==> config.mk <==
export PLATFORM = asap7
export DESIGN_NAME = arbitro_crossbar
export DESIGN_NICKNAME = d
export VERILOG_FILES = /design/src/rtl/arbitro_pkg.sv /design/src/rtl/arb_rr5.sv /design/src/rtl/arbitro_crossbar.sv
export SDC_FILE = /design/constraint.sdc
export NUM_CORES = 1
export LEC_CHECK = 0
export CORE_AREA = 1 1 7.2 7.4
export CORNER = TC
export CTS_CLUSTER_SIZE = 20
export DETAILED_ROUTE_END_ITERATION = 8
export DIE_AREA = 0 0 8.2 8.4
export DONT_BUFFER_PORTS = 1
export PLACE_DENSITY = 0.76
export SYNTH_ARGS = -nofsm -noshare
export SYNTH_HDL_FRONTEND = slang
export SYNTH_SLANG_ARGS = --single-unit
==> constraint.sdc <==
# times in ps, capacitances in fF
create_clock -name clk -period 250 [get_ports clk]
set_input_delay 12.5 -clock clk [delete_from_list [all_inputs] [get_ports clk]]
set_output_delay 12.5 -clock clk [all_outputs]
set_load 10 [all_outputs]
==> src/rtl/arbitro_pkg.sv <==
// rtl/arbitro_pkg.sv - shared port indices, selector codes, header layout and helpers for the switch allocator
package arbitro_pkg;

    localparam int N_PORTS    = 5;

    localparam int P_CIMA     = 0;
    localparam int P_BAIXO    = 1;
    localparam int P_ESQUERDA = 2;
    localparam int P_DIREITA  = 3;
    localparam int P_CORE     = 4;

    localparam logic [2:0] SEL_CIMA     = 3'b000;
    localparam logic [2:0] SEL_BAIXO    = 3'b001;
    localparam logic [2:0] SEL_ESQUERDA = 3'b010;
    localparam logic [2:0] SEL_DIREITA  = 3'b011;
    localparam logic [2:0] SEL_CORE     = 3'b100;
    localparam logic [2:0] SEL_IDLE     = 3'b111;

    // Header layout, counted down from the flit MSB: dest X then dest Y.
    localparam int COORD_W            = 2;
    localparam int HDR_X_MSB_FROM_TOP = 0;
    localparam int HDR_Y_MSB_FROM_TOP = 2;
    localparam int HDR_BITS           = 2 * COORD_W;

    typedef enum logic {
        ST_ARB  = 1'b0,
        ST_XFER = 1'b1
    } out_state_e;

    // XY dimension-order routing: resolve X first, then Y, else deliver locally.
    function automatic logic [2:0] xy_route(
        input logic [COORD_W-1:0] dest_x,
        input logic [COORD_W-1:0] dest_y,
        input logic [COORD_W-1:0] pos_x,
        input logic [COORD_W-1:0] pos_y
    );
        if (dest_x > pos_x) begin
            return SEL_DIREITA;
        end else if (dest_x < pos_x) begin
            return SEL_ESQUERDA;
        end else if (dest_y > pos_y) begin
            return SEL_CIMA;
        end else if (dest_y < pos_y) begin
            return SEL_BAIXO;
        end else begin
            return SEL_CORE;
        end
    endfunction

    // (base + step) mod 5 for base, step in 0..4.
    function automatic logic [2:0] wrap5(input logic [2:0] base, input logic [2:0] step);
        logic [3:0] sum;
        sum = {1'b0, base} + {1'b0, step};
        if (sum >= 4'd5) begin
            sum = sum - 4'd5;
        end
        return sum[2:0];
    endfunction

    function automatic logic [2:0] onehot_idx(input logic [N_PORTS-1:0] oh);
        logic [2:0] idx;
        idx = '0;
        for (int k = 0; k < N_PORTS; k++) begin
            if (oh[k]) begin
                idx = 3'(k);
            end
        end
        return idx;
    endfunction

endpackage

==> src/rtl/arb_rr5.sv <==
// rtl/arb_rr5.sv - 5-way arbiter; search starts at ptr and wraps 4 -> 0, one-hot grant
module arb_rr5
    import arbitro_pkg::*;
(
    input  logic [N_PORTS-1:0] req,
    input  logic [2:0]         ptr,
    output logic [N_PORTS-1:0] gnt
);

    // With ptr tied to zero this is plain fixed priority, lowest index first.
    always_comb begin
        logic       found;
        logic [2:0] idx;
        gnt   = '0;
        found = 1'b0;
        idx   = '0;
        for (int k = 0; k < N_PORTS; k++) begin
            idx = wrap5(ptr, 3'(k));
            if (!found && req[idx]) begin
                gnt[idx] = 1'b1;
                found    = 1'b1;
            end
        end
    end

endmodule

==> src/rtl/arbitro_crossbar.sv <==
// rtl/arbitro_crossbar.sv - XY switch allocator for a 5x5 crossbar; ARB_ROUND_ROBIN_EN selects round-robin over fixed priority
module arbitro_crossbar
    import arbitro_pkg::*;
#(
    parameter int DATA_W = 14,
    parameter int POS_X  = 0,
    parameter int POS_Y  = 0
) (
    input  logic              clk,
    input  logic              rst,
    input  logic [4:0]        in_valid,
    input  logic [DATA_W-1:0] cima_in,
    input  logic [DATA_W-1:0] baixo_in,
    input  logic [DATA_W-1:0] esquerda_in,
    input  logic [DATA_W-1:0] direita_in,
    input  logic [DATA_W-1:0] core_in,
    input  logic [4:0]        out_ready,
    output logic [2:0]        sel_cima,
    output logic [2:0]        sel_baixo,
    output logic [2:0]        sel_esquerda,
    output logic [2:0]        sel_direita,
    output logic [2:0]        sel_core,
    output logic [4:0]        pop,
    output logic [4:0]        out_valid
);

    localparam logic [COORD_W-1:0] MY_X = COORD_W'(POS_X);
    localparam logic [COORD_W-1:0] MY_Y = COORD_W'(POS_Y);

    logic [DATA_W-1:0]  head      [N_PORTS];
    logic [2:0]         route     [N_PORTS];
    logic [N_PORTS-1:0] locked;
    logic [N_PORTS-1:0] req       [N_PORTS];
    logic [N_PORTS-1:0] gnt       [N_PORTS];
    logic [2:0]         arb_ptr   [N_PORTS];
    logic [2:0]         sel_vec   [N_PORTS];

    out_state_e         state_q   [N_PORTS];
    out_state_e         state_d   [N_PORTS];
    logic [2:0]         winner_q  [N_PORTS];
    logic [2:0]         winner_d  [N_PORTS];
`ifdef ARB_ROUND_ROBIN_EN
    logic [2:0]         ptr_q     [N_PORTS];
    logic [2:0]         ptr_d     [N_PORTS];
`endif

    // Only the header is inspected; the payload passes through the crossbar untouched.
    logic unused_payload;
    assign unused_payload = ^{cima_in[DATA_W-HDR_BITS-1:0], baixo_in[DATA_W-HDR_BITS-1:0],
                              esquerda_in[DATA_W-HDR_BITS-1:0], direita_in[DATA_W-HDR_BITS-1:0],
                              core_in[DATA_W-HDR_BITS-1:0]};

    always_comb begin
        head[P_CIMA]     = cima_in;
        head[P_BAIXO]    = baixo_in;
        head[P_ESQUERDA] = esquerda_in;
        head[P_DIREITA]  = direita_in;
        head[P_CORE]     = core_in;
    end

    always_comb begin
        for (int i = 0; i < N_PORTS; i++) begin
            route[i] = xy_route(head[i][DATA_W-1-HDR_X_MSB_FROM_TOP -: COORD_W],
                                head[i][DATA_W-1-HDR_Y_MSB_FROM_TOP -: COORD_W],
                                MY_X, MY_Y);
        end
    end

    // An input stays locked for as long as some output holds it as winner in XFER.
    always_comb begin
        locked = '0;
        for (int o = 0; o < N_PORTS; o++) begin
            if (state_q[o] == ST_XFER) begin
                locked[winner_q[o]] = 1'b1;
            end
        end
    end

    always_comb begin
        for (int o = 0; o < N_PORTS; o++) begin
            for (int i = 0; i < N_PORTS; i++) begin
                req[o][i] = in_valid[i] && !locked[i] && (route[i] == 3'(o));
            end
        end
    end

    for (genvar o = 0; o < N_PORTS; o++) begin : g_out
`ifdef ARB_ROUND_ROBIN_EN
        assign arb_ptr[o] = ptr_q[o];
`else
        assign arb_ptr[o] = 3'd0;
`endif
        arb_rr5 u_arb (
            .req (req[o]),
            .ptr (arb_ptr[o]),
            .gnt (gnt[o])
        );
    end

    always_comb begin
        for (int o = 0; o < N_PORTS; o++) begin
            state_d[o]  = state_q[o];
            winner_d[o] = winner_q[o];
`ifdef ARB_ROUND_ROBIN_EN
            ptr_d[o]    = ptr_q[o];
`endif
            case (state_q[o])
                ST_ARB: begin
                    if ((|gnt[o]) && out_ready[o]) begin
                        state_d[o]  = ST_XFER;
                        winner_d[o] = onehot_idx(gnt[o]);
`ifdef ARB_ROUND_ROBIN_EN
                        ptr_d[o]    = wrap5(onehot_idx(gnt[o]), 3'd1);
`endif
                    end
                end
                ST_XFER: begin
                    if (out_ready[o]) begin
                        state_d[o] = ST_ARB;
                    end
                end
                default: state_d[o] = ST_ARB;
            endcase
        end
    end

    always_ff @(posedge clk) begin
        for (int o = 0; o < N_PORTS; o++) begin
            if (rst) begin
                state_q[o]  <= ST_ARB;
                winner_q[o] <= '0;
`ifdef ARB_ROUND_ROBIN_EN
                ptr_q[o]    <= '0;
`endif
            end else begin
                state_q[o]  <= state_d[o];
                winner_q[o] <= winner_d[o];
`ifdef ARB_ROUND_ROBIN_EN
                ptr_q[o]    <= ptr_d[o];
`endif
            end
        end
    end

    // Selectors and valids decode straight from the grant flops; pop is suppressed
    // under reset so a dropped transfer leaves its flit in the FIFO.
    always_comb begin
        out_valid = '0;
        pop       = '0;
        for (int i = 0; i < N_PORTS; i++) begin
            sel_vec[i] = SEL_IDLE;
        end
        for (int o = 0; o < N_PORTS; o++) begin
            if (state_q[o] == ST_XFER) begin
                out_valid[o]         = 1'b1;
                sel_vec[winner_q[o]] = 3'(o);
                if (out_ready[o] && !rst) begin
                    pop[winner_q[o]] = 1'b1;
                end
            end
        end
    end

    assign sel_cima     = sel_vec[P_CIMA];
    assign sel_baixo    = sel_vec[P_BAIXO];
    assign sel_esquerda = sel_vec[P_ESQUERDA];
    assign sel_direita  = sel_vec[P_DIREITA];
    assign sel_core     = sel_vec[P_CORE];

endmodule

== Word level (Yosys, flattened, before mapping) ==
Memory sizes are Yosys's and may differ from the RTL's.
Index checks and enable logic that the tools add are counted.
Storage, ports and cells
  logic and storage cells: 357
  memories kept: 2
  bits of input ports: 82
  bits in writable memories: 20
  register bits after elaboration: 0
Memory list
  winner_q: words 5, width 3, rd ports 5, clocked after Yosys merged registers in 0, write ports 5, RTL line arbitro_crossbar.sv:40  | logic [2:0] winner_q [N_PORTS];
  state_q: words 5, width 1, rd ports 5, clocked after Yosys merged registers in 0, write ports 5, RTL line arbitro_crossbar.sv:38  | out_state_e state_q [N_PORTS];
Operators by class
  equal/unequal tests: 20
  reduce and logical (&&, ||, !) cells: 106
  bitwise logic cells: 41
  magnitude comparators: 30
  muxes and demuxes: 158
Operators by type and width (number)
  two-way mux 3 bit: 50
  two-way mux 5 bit: 20
  two-way mux 15 bit: 5
  logical AND 1 bit: 70
  two-way mux 1 bit: 58
  OR 5 bit: 11
  demux 3 bit (select 3 bit): 5
  AND 10 bit: 3
  == test 3 x 2 -> 1 bit (second input constant): 10
  NOT 10 bit: 3
  zero test 1 bit: 26
  OR reduction 5 bit: 5
  >= comparator 4 bit (second input constant): 5
  greater-than comparator 2 x 1 -> 1 bit (second input constant): 10
  < comparator 3 x 4 -> 1 bit (second input constant): 5
  < comparator 4 x 1 -> 1 bit (second input constant): 5
  two-way mux 4 bit: 5
  NOT 3 -> 4 bit: 5
  demux 1 bit (select 3 bit): 5
  == test 3 x 1 -> 1 bit (second input constant): 5
  == test 3 bit (second input constant): 5
  >= comparator 3 x 1 -> 1 bit (second input constant): 5
  zero test 3 bit: 5
  NOT 15 bit: 1
  7 further kinds: 28

== Longest topological paths before layout ==
Gate-level depths: netlist of the first run.
An unclocked memory read counts as a cell.
  depth in word-level cells: 37
  depth in mapped cells: 8
  gate-level depth less buffers: 7

== Modules after synthesis ==
A second synthesis of the first run with hierarchy kept.
Second synthesis, totals
  cell total of the unflattened synthesis: 827
  area, all modules: 87.261 sq um
By module, submodules not included
  arb_rr5: seq. area each 0.000 sq um, instances 5, area each 11.168 sq um, cells each 108
  arbitro_crossbar: seq. area each 5.832 sq um, instances 1, area each 31.420 sq um, cells each 287

== Worst setup path after synthesis of the first run ==
OpenSTA, ideal clock, no wires.
  kind: register to register
  from: mem winner_q[4][2]
  to: mem state_q[4] in the netlist's numbering
  cell stages (with the launch flop): 7
  arrival: 269.6 ps
  clock period less this slack: 289.8 ps
  path buffers: 0
  setup slack: -39.8 ps
  cells stage by stage: DFFHQNx1 -> INVx1 -> AND4x2 -> OR4x1 -> OR5x1 -> OA211x2 -> NOR2x2
RTL lines (RTL line)
  from (decl): arbitro_crossbar.sv:40
  to (decl): arbitro_crossbar.sv:38

==> impl_metrics.yaml, run 1 <==
status:
  status: "finished, violations left"
  violations: "setup timing"
clock_network:
  cts_buffers: 3
  clockRootBuffer: "BUFx2"
  cts_buffer_depth: 2
  clock_sinks: 14
  cts_tree: "built"
  cts_htree_levels: 1
  clk_pin_slew_ps: 28
  insertion_delay_ps: 45
layout:
  final_common_cell: "BUFx3"
  layout_common_cells: "BUFx3 (53), INVx1 (23), BUFx2 (22)"
  final_core_util_pct: 82.3
  final_net_count: 364
  drive_gt1_share_pct: 54.4
  antenna_cells: 0
  area_growth_pct: 49.4
  nFillCells: 156
logic_synthesis:
  synth_seq_area_share_pct: 19.4
  syn_inst: 196
  synth-xor-area-share_pct: 0
  synth_area_per_cell_um2: 0.107
  ys_seq_elements: 14
  synth_fp_nets: 278
  synth_comb_area_leader: "simple AND/OR/NAND/NOR gates"
  ys.warnings.count: 1
  yosysUniqueCellTypes: 35
  synthSimpleGateAreaFrac_pct: 38.5
  syn_area_um2: 21.1
  synth_compound_area_share_pct: 27.1
  synth_adder_area_share_pct: 0
worst_setup_path:
  crit_type: "register to output pin"
  cp.required_ps: 238
  cp_num_buf_inv: 3
  worstPathArrival_ps: 282
  cpLargestDelayFamily: "flip-flops"
  reg2reg_depth: 8
  critPathLaunchType: "register"
  end_kind: "output pin"
  cp_cell_sequence: "OR4x1 -> BUFx3 -> INVx2 -> AO32x1 -> AO21x1 -> BUFx6f"
  critPathMaxFanout: 7
  crit_cells: 6
  critPathSlowestCell: "DFFHQNx2"
  slowest_delay_ps: 82
place:
  hpwl_um: 482
  gp_congestion: 0.571
  io_buffers: 0
routing:
  routedWlPerCell_um: 2.09
  viasPerCell: 7.13
  wirelength_um: 685
  drc: 0
  drt_iter0_markers: 45
  dr.pass1.iters: 3
  antenna_left: 0
  via_count: 2332
job:
  maxCapViolations: 0
global_routing:
  grt_pass1_vias: 2321
  busiest_layer: "M3"
  use_m3_pct: 27.7
  grt_usage_pct: 12.5
  grt_util_m2_pct: 23.8
  grtUsagem4_pct: 3.54
  grt_remaining_overflow: 0
  grt_pass1_wl_mm: 1.07
  grt_start_max_net_pins: 12
sta:
  setup_violations: 32
  fin_skew_ps: 3.60
  fin_crit_sh_pct: 118
  finalHoldViolations: 0
  worst_pin_slew_ps: 54.8
  period_needed_ps: 294
  max_slew_margin_pct: 82.9
  rsz0062_at_grt: "true"
  finalWorstSetupSlack_ps: -44.3
  max_freq_mhz: 3400
  drv_slew: 0
power_and_ir_drop:
  total_power_w: 0.000213
  power_density_mw_per_mm2: 6780
  irDropWorstVdd_mv: 3.52
  p_leak_nw: 39.6
die:
  die_area_um2: 68.9
  die_x_um: 8.20
  rows: 23
  start_util_pct: 55.1
  top_level_ports: 107
  core-area_um2: 38.2
  die_h_um: 8.40
min_path:
  min_path_cells: 4
  hold_path.class: "primary input to register"
[Yosys cell counts (all sizes together)]
| cell type | instances | area share (%) |
|---|---|---|
| OR4 | 12 | 6.0 |
| OA33 | 1 | 0.69 |
| OR3 | 10 | 4.2 |
| NAND2 | 12 | 5.0 |
| BUF | 14 | 6.5 |
| OAI21 | 2 | 1.1 |
| OR5 | 1 | 0.55 |
| NAND3 | 2 | 1.5 |
| AO222 | 1 | 0.83 |
| NOR2 | 12 | 5.3 |
| OR2 | 4 | 1.7 |
| AND3 | 8 | 3.3 |
| AOI21 | 6 | 3.3 |
| AND5 | 2 | 1.1 |
| AND2 | 4 | 1.7 |
| AO32 | 9 | 5.0 |
| OA211 | 3 | 1.7 |
| OA31 | 1 | 1.0 |
| AO31 | 1 | 1.1 |
| OA21 | 11 | 5.3 |
| AOI211 | 2 | 1.7 |
| AO21 | 13 | 5.4 |
| AND4 | 16 | 8.2 |
| DFFHQN | 14 | 19 |
| INV | 35 | 8.5 |
[worst paths after layout]
check	start	endpoint	slack, ps
min	core_in[10]	winner_q[0][2]	2
min reg2reg	winner_q[0][2]	winner_q[0][2]	95
max reg2reg	winner_q[3][0]	winner_q[3][1]	-43
max	state_q[0]	pop[3]	-44
[tightest hold or removal path, cell delays in order]
cell and delay (ps):
NOR2x1 7, OR4x2 20, NAND2x1 9, AND3x1 15
[cells by family (layout without fill, tap and decap cells)]
group / after synthesis / after routing
DFF: 14 / 14
buffers and inverters: 49 / 134
and+or+nand+nor: 83 / 83
AOI/OAI and AO/OA: 50 / 50
[final cells by class]
class                      instances  area [µm²]  share of cell area, %
timing repair buffer              95        9.61                   30.5
multi-input combinational        133        14.2                   45.0
clock buffer                       4       0.335                   1.07
tap                               46        1.34                   4.26
sequential                        14        4.13                   13.1
inverter                          35        1.90                   6.02
[through the flow]
step / area [µm²] / setup slack (ps) / setup TNS, ps / hold WS (ps) / std cells
floorplan: 21.4 / -33.8 / -240 / 20.6 / 196
global route: 31.5 / -52.5 / -1181 / 0.742 / 327
finish: 31.5 / -44.3 / -1008 / 1.82 / 327
CTS: 31.0 / -40.9 / -850 / 1.20 / 322
detailed placement: 26.8 / -43.6 / -361 / 7.62 / 284
global placement: 26.8 / -37.2 / -309 / 6.43 / 284
[state kept, by name (all words and copies together), names as in the netlist]
register and count:
winner_q 9, state_q 5
[power by group]
group	switching (W)	internal, W
Combinational	0.0000501	0.0000453
Clock	0.0000238	0.0000196
Sequential	0.00000430	0.0000702
[routing by layer]
layer | up-vias | routed length (µm)
M3 | 252 | 342
M1 | 874 | -
M6 | 0 | 0
M2 | 1163 | 202
M5 | 0 | 42
M4 | 43 | 97
M7 | - | 0
[what timing repair did]
| action | in CTS | in global routing |
|---|---|---|
| endpoints found under the hold margin | 11 | 0 |
| endpoints found under the setup margin | 32 | 32 |
| setup buffers | 17 | 7 |
| pin swaps | 40 | 26 |
| hold buffers | 19 | 0 |
| gates resized for setup | 32 | 4 |
Note: power is estimated with default switching activity, not from simulation.
==> run 2: changes to the inputs <==
--- a/config.mk
+++ b/config.mk
@@ -7,6 +7,7 @@
 export LEC_CHECK = 0
 export CORE_AREA = 1 1 7.2 7.4
 export CORNER = TC
+export CTS_BUF_LIST = BUFx16f_ASAP7_75t_R
 export CTS_CLUSTER_SIZE = 20
 export DETAILED_ROUTE_END_ITERATION = 8
 export DIE_AREA = 0 0 8.2 8.4
==> constraint.sdc (replaced) <==
# times in ps, capacitances in fF
create_clock -name clk -period 270 [get_ports clk]
set_input_delay 13.5 -clock clk [delete_from_list [all_inputs] [get_ports clk]]
set_output_delay 13.5 -clock clk [all_outputs]
set_load 10 [all_outputs]
==> impl_metrics.yaml, run 2 (same netlist as run 1, synthesis figures left out) <==
power_and_ir_drop:
  power_density_mw_per_mm2: 8880
  p_comb_share_pct: 33.0
  switching_share_pct: 29.9
  p_leak_nw: 34.6
  irDropWorstVdd_mv: 4.11
  pwr-share-clk_pct: 40.2
  intPower_w: 0.000184
  p_seq_share_pct: 26.7
  p_switching_w: 0.0000784
  total_power_w: 0.000262
routing:
  drt_iter0_markers: 17
  drc: 0
  viasPerCell: 7.51
  routedWlPerCell_um: 2.27
  dr.pass1.iters: 3
  antenna_left: 0
  wirelength_um: 682
  via_count: 2262
layout:
  top_register: "winner_q"
  final_common_cell: "BUFx3"
  layout_common_cells: "BUFx3 (47), INVx1 (24), BUFx6f (13)"
  final_area_um2: 29.5
  final_net_count: 338
  top_regs: "winner_q: 9 flops, state_q: 5 flops"
  antenna_cells: 0
  drive_gt1_share_pct: 51.0
  stdcell_count: 301
  area_growth_pct: 40.2
  largest_reg_flops: 9
clock_network:
  cts_htree_levels: 1
  cts_tree: "built"
  clock_sinks: 14
  cts_buffer_depth: 2
  clockRootBuffer: "BUFx16f"
  insertion_delay_ps: 36
  clk_pin_slew_ps: 9
  cts_buffers: 3
worst_setup_path:
  critPathLaunchType: "register"
  critPathMaxFanout: 5
  cp_num_buf_inv: 0
  cp.required_ps: 293
  reg2reg_slack_ps: -20
  end_kind: "register"
  slowest_delay_ps: 74
  worstPathArrival_ps: 314
  cpLargestDelayFamily: "simple AND/OR/NAND/NOR gates"
  critPathSlowestCell: "DFFHQNx2"
  crit_type: "register to register"
  cp_cell_sequence: "OR4x1 -> AND5x2 -> AO32x1 -> OAI21x1 -> AND3x1 -> OA21x2"
sta:
  max_freq_mhz: 3450
  worst_pin_slew_ps: 103
  drv_slew: 0
  period_needed_ps: 290
  setup_violations: 21
  max_slew_margin_pct: 67.9
  finalHoldViolations: 0
  rsz0062_at_grt: "true"
  fin_crit_sh_pct: 107
  finalWorstSetupSlack_ps: -20.0
  fin_skew_ps: 1.35
job:
  maxCapViolations: 0
min_path:
  hold_path.class: "primary input to register"
place:
  dpl.cell_count: 277
  gp_congestion: 0.571
  placedInstanceArea_um2: 25.8
  hpwl_um: 474
  io_buffers: 0
die:
  core-area_um2: 38.2
  die_x_um: 8.20
  die_area_um2: 68.9
  rows: 23
  start_util_pct: 55.1
  top_level_ports: 107
  die_h_um: 8.40
global_routing:
  grt_pass1_vias: 2077
  grt_remaining_overflow: 0
  grt_start_max_net_pins: 11
  grt_usage_pct: 12.0
  grt_pass1_wl_mm: 1.01
status:
  violations: "setup timing"
  status: "finished, violations left"
==> run 2: routing by layer <==
metal | share of wire [%] | wire length (µm) | GRT usage, % | vias to the layer above
M6 | 0 | 0 | 0 | 0
M7 | 0 | 0 | 0 | -
M1 | - | - | - | 822
M3 | 51 | 348 | 27.7 | 238
M2 | 30 | 205 | 22.6 | 1158
M5 | 5.7 | 39 | 4.33 | 0
M4 | 13 | 89 | 3.36 | 44
==> run 2: worst reg2reg max path: cells and delay by family (launching register included) <==
| kind | cells | stage delay (ps) |
|---|---|---|
| AND/OR/NAND/NOR | 3 | 123 |
| AO/OA/AOI/OAI | 3 | 81 |
| flip-flops | 1 | 74 |
==> run 2: area by class of cell <==
class / count / area [µm²]
Clock buffer: 3 / 0.962
Fill cell: 181 / 8.69
Multi-Input combinational cell: 133 / 14.3
Timing Repair Buffer: 69 / 6.85
Tap cell: 46 / 1.34
Inverter: 35 / 1.90
Sequential cell: 14 / 4.11
Clock inverter: 1 / 0.0437
==> run 2: repair_timing <==
item	CTS	global route
pin swaps	25	20
hold buffers	4	4
endpoints found under the hold margin	9	6
setup buffers	9	4
endpoints found under the setup margin	24	28
resized for setup	27	4
==> run 2: power groups by stage <==
stage | sequential, W | clock [W] | combinational [W]
6_report | 0.0000701 | 0.000106 | 0.0000866
5_1_grt | 0.0000702 | 0.000108 | 0.0000884
4_1_cts | 0.0000700 | 0.000106 | 0.0000819
3_5_place_dp | 0.0000716 | 0 | 0.0000703
3_3_place_gp | 0.0000714 | 0 | 0.0000693
2_1_floorplan | 0.0000705 | 0 | 0.0000570
==> run 2: path summary, 6_finish.rpt <==
path / from / endpoint / depth (start not counted)
setup / recovery: state_q[3] / winner_q[4][1] / 6
hold / removal: rst / winner_q[4][2] / 2
setup reg to reg: state_q[3] / winner_q[4][1] / 6
hold reg to reg: winner_q[3][2] / winner_q[3][2] / 2
==> run 2: through the flow <==
| step | utilization, % | hold slack [ps] | TNS (ps) | setup slack, ps |
|---|---|---|---|---|
| floorplan | - | 21.6 | -58.9 | -13.8 |
| global placement | 67.5 | 7.25 | -105 | -17.3 |
| detailed placement | 67.5 | 7.27 | -144 | -22.2 |
| CTS | 75.4 | -30.4 | -173 | -14.9 |
| global route | 77.3 | -0.113 | -347 | -23.3 |
| finish | 77.3 | 0.206 | -253 | -20.0 |
==> run 3: changes to the inputs <==
--- a/config.mk
+++ b/config.mk
@@ -13,6 +13,7 @@
 export DIE_AREA = 0 0 8.2 8.4
 export DONT_BUFFER_PORTS = 1
 export PLACE_DENSITY = 0.76
+export REMOVE_ABC_BUFFERS = 1
 export SYNTH_ARGS = -nofsm -noshare
 export SYNTH_HDL_FRONTEND = slang
 export SYNTH_SLANG_ARGS = --single-unit
==> impl_metrics.yaml, run 3 (same netlist as run 1, synthesis figures left out) <==
min_path:
  min_from: "out_ready[0]"
  min_path_cells: 2
  hold_path.class: "primary input to register"
  holdPathEnd: "state_q[0]"
worst_setup_path:
  cpLargestDelayFamily: "simple AND/OR/NAND/NOR gates"
  reg2reg_depth: 7
  critPathLaunchType: "register"
  slowest_delay_ps: 75
  reg2reg_slack_ps: -28
  crit_type: "register to register"
  cp_num_buf_inv: 1
  cp_cell_sequence: "BUFx6f -> OR4x1 -> AND5x2 -> AO32x1 -> OAI21x1 -> AND3x1 -> OA21x2"
  crit-reg2reg-launch: "winner_q[3][0]"
  r2r-end: "winner_q[4][0]"
  cp.required_ps: 294
  critPathMaxFanout: 4
  critPathSlowestCell: "DFFHQNx2"
  end_kind: "register"
  crit_cells: 7
  worstPathArrival_ps: 322
sta:
  holdWs_ps: -1.70
  fin_tns_setup_ps: -270
  finalHoldViolations: 1
  fin_skew_ps: 1.28
  max_freq_mhz: 3350
  drv_slew: 0
  period_needed_ps: 298
  finalWorstSetupSlack_ps: -28.2
  setup_violations: 19
  worst_pin_slew_ps: 101
  max_slew_margin_pct: 68.4
  rsz0062_at_grt: "true"
  fin_crit_sh_pct: 110
clock_network:
  insertion_delay_ps: 36
  cts_buffer_depth: 2
  cts_buffers: 3
  clock_sinks: 14
  cts_tree: "built"
  clk_pin_slew_ps: 9
  clockRootBuffer: "BUFx16f"
  cts_htree_levels: 1
routing:
  antenna_left: 0
  route.m4.wl_um: 77
  dr_wl_m3_um: 328
  drt_iter0_markers: 61
  routedWlPerCell_um: 2.19
  dr.pass1.iters: 3
  wl_m2_um: 202
  wirelength_um: 652
  via_count: 2185
  viasPerCell: 7.33
  drc: 0
global_routing:
  grt_usage_pct: 11.4
  grt_pass1_wl_um: 969
  grt_remaining_overflow: 0
  grt_start_max_net_pins: 14
  grt_pass1_vias: 2072
place:
  dp_slack_ps: -32.5
  gp_congestion: 0.524
  placedInstanceArea_um2: 25.4
  io_buffers: 0
  hpwl_um: 467
layout:
  area_growth_pct: 38.6
  final_net_count: 335
  largest_reg_flops: 9
  final_area_um2: 29.2
  top_regs: "winner_q: 9 flops, state_q: 5 flops"
  antenna_cells: 0
  drive_gt1_share_pct: 51.2
  final_common_cell: "BUFx3"
  top_register: "winner_q"
  nFillCells: 179
  layout_common_cells: "BUFx3 (44), INVx1 (24)"
job:
  maxCapViolations: 0
status:
  violations: "hold timing, setup timing"
  status: "finished, violations left"
power_and_ir_drop:
  pwr-share-clk_pct: 41.3
  p_leak_nw: 34.2
  irDropWorstVdd_mv: 3.93
  p_comb_share_pct: 31.1
  p_seq_share_pct: 27.6
  total_power_w: 0.000257
  intPower_w: 0.000180
  switching_share_pct: 30.2
  power_density_mw_per_mm2: 8810
  p_switching_w: 0.0000776
die:
  die_area_um2: 68.9
  die_x_um: 8.20
  core-area_um2: 38.2
  rows: 23
  top_level_ports: 107
  start_util_pct: 55.1
  die_h_um: 8.40
==> run 3: cell types whose count changed in the layout (fill, tap and decap cells not counted), sizes merged <==
cell | before | now
BUF | 72 | 69
==> run 3: power groups by stage <==
stage,Sequential [W],Combinational [W],Clock (W)
after global placement,0.0000715,0.0000677,0
after floorplan,0.0000726,0.0000495,0
after detailed placement,0.0000717,0.0000687,0
after global routing,0.0000711,0.0000821,0.000108
final,0.0000710,0.0000802,0.000106
after CTS,0.0000704,0.0000755,0.000106
==> run 3: stage by stage <==
stage / util, % / instances
floorplan: - / 182
global placement: 66.4 / 275
finish: 76.4 / 298
global route: 76.4 / 298
CTS: 74.4 / 293
detailed placement: 66.4 / 275
==> run 3: worst max path at each step <==
stage	from	end	slack, ps
final	winner_q[3][0]	winner_q[4][0]	-28
after detailed placement	state_q[3]	winner_q[4][0]	-32
after global routing	winner_q[3][0]	winner_q[4][0]	-33
after CTS	winner_q[3][0]	pop[0]	-24
after global placement	state_q[3]	winner_q[4][1]	-23
after floorplan	state_q[0]	state_q[4]	-49
==> run 3: per-layer routing <==
metal / part of all wire (%) / global-route usage [%]
M7: 0 / 0
M6: 0 / 0
M5: 6.7 / 5.68
M4: 12 / 3.78
M3: 50 / 24.5
M2: 31 / 21.4
==> run 3: cell type report <==
type	instances	area (µm²)	share of cell area, %
timing repair buffer	66	6.49	22.2
inverter	35	1.88	6.44
multi-input combinational	133	14.3	49.1
sequential	14	4.13	14.1
clock buffer	3	0.962	3.30
clock inverter	1	0.0583	0.200
tap	46	1.34	4.59
==> run 3: worst register-to-register path, stage delays in order (launching register included) <==
cell	delay, ps
DFFHQNx2	75
BUFx6f	29
OR4x1	42
AND5x2	31
AO32x1	37
OAI21x1	23
AND3x1	29
OA21x2	22
==> run 3: timing repair <==
| item | 4_1_cts | 5_1_grt |
|---|---|---|
| pin swaps | 26 | 34 |
| setup buffers | 8 | 4 |
| resized for setup | 16 | 15 |
| endpoints found under the setup margin | 18 | 24 |
| gates cloned | 0 | 0 |
| endpoints found under the hold margin | 8 | 6 |
| hold buffers | 6 | 3 |
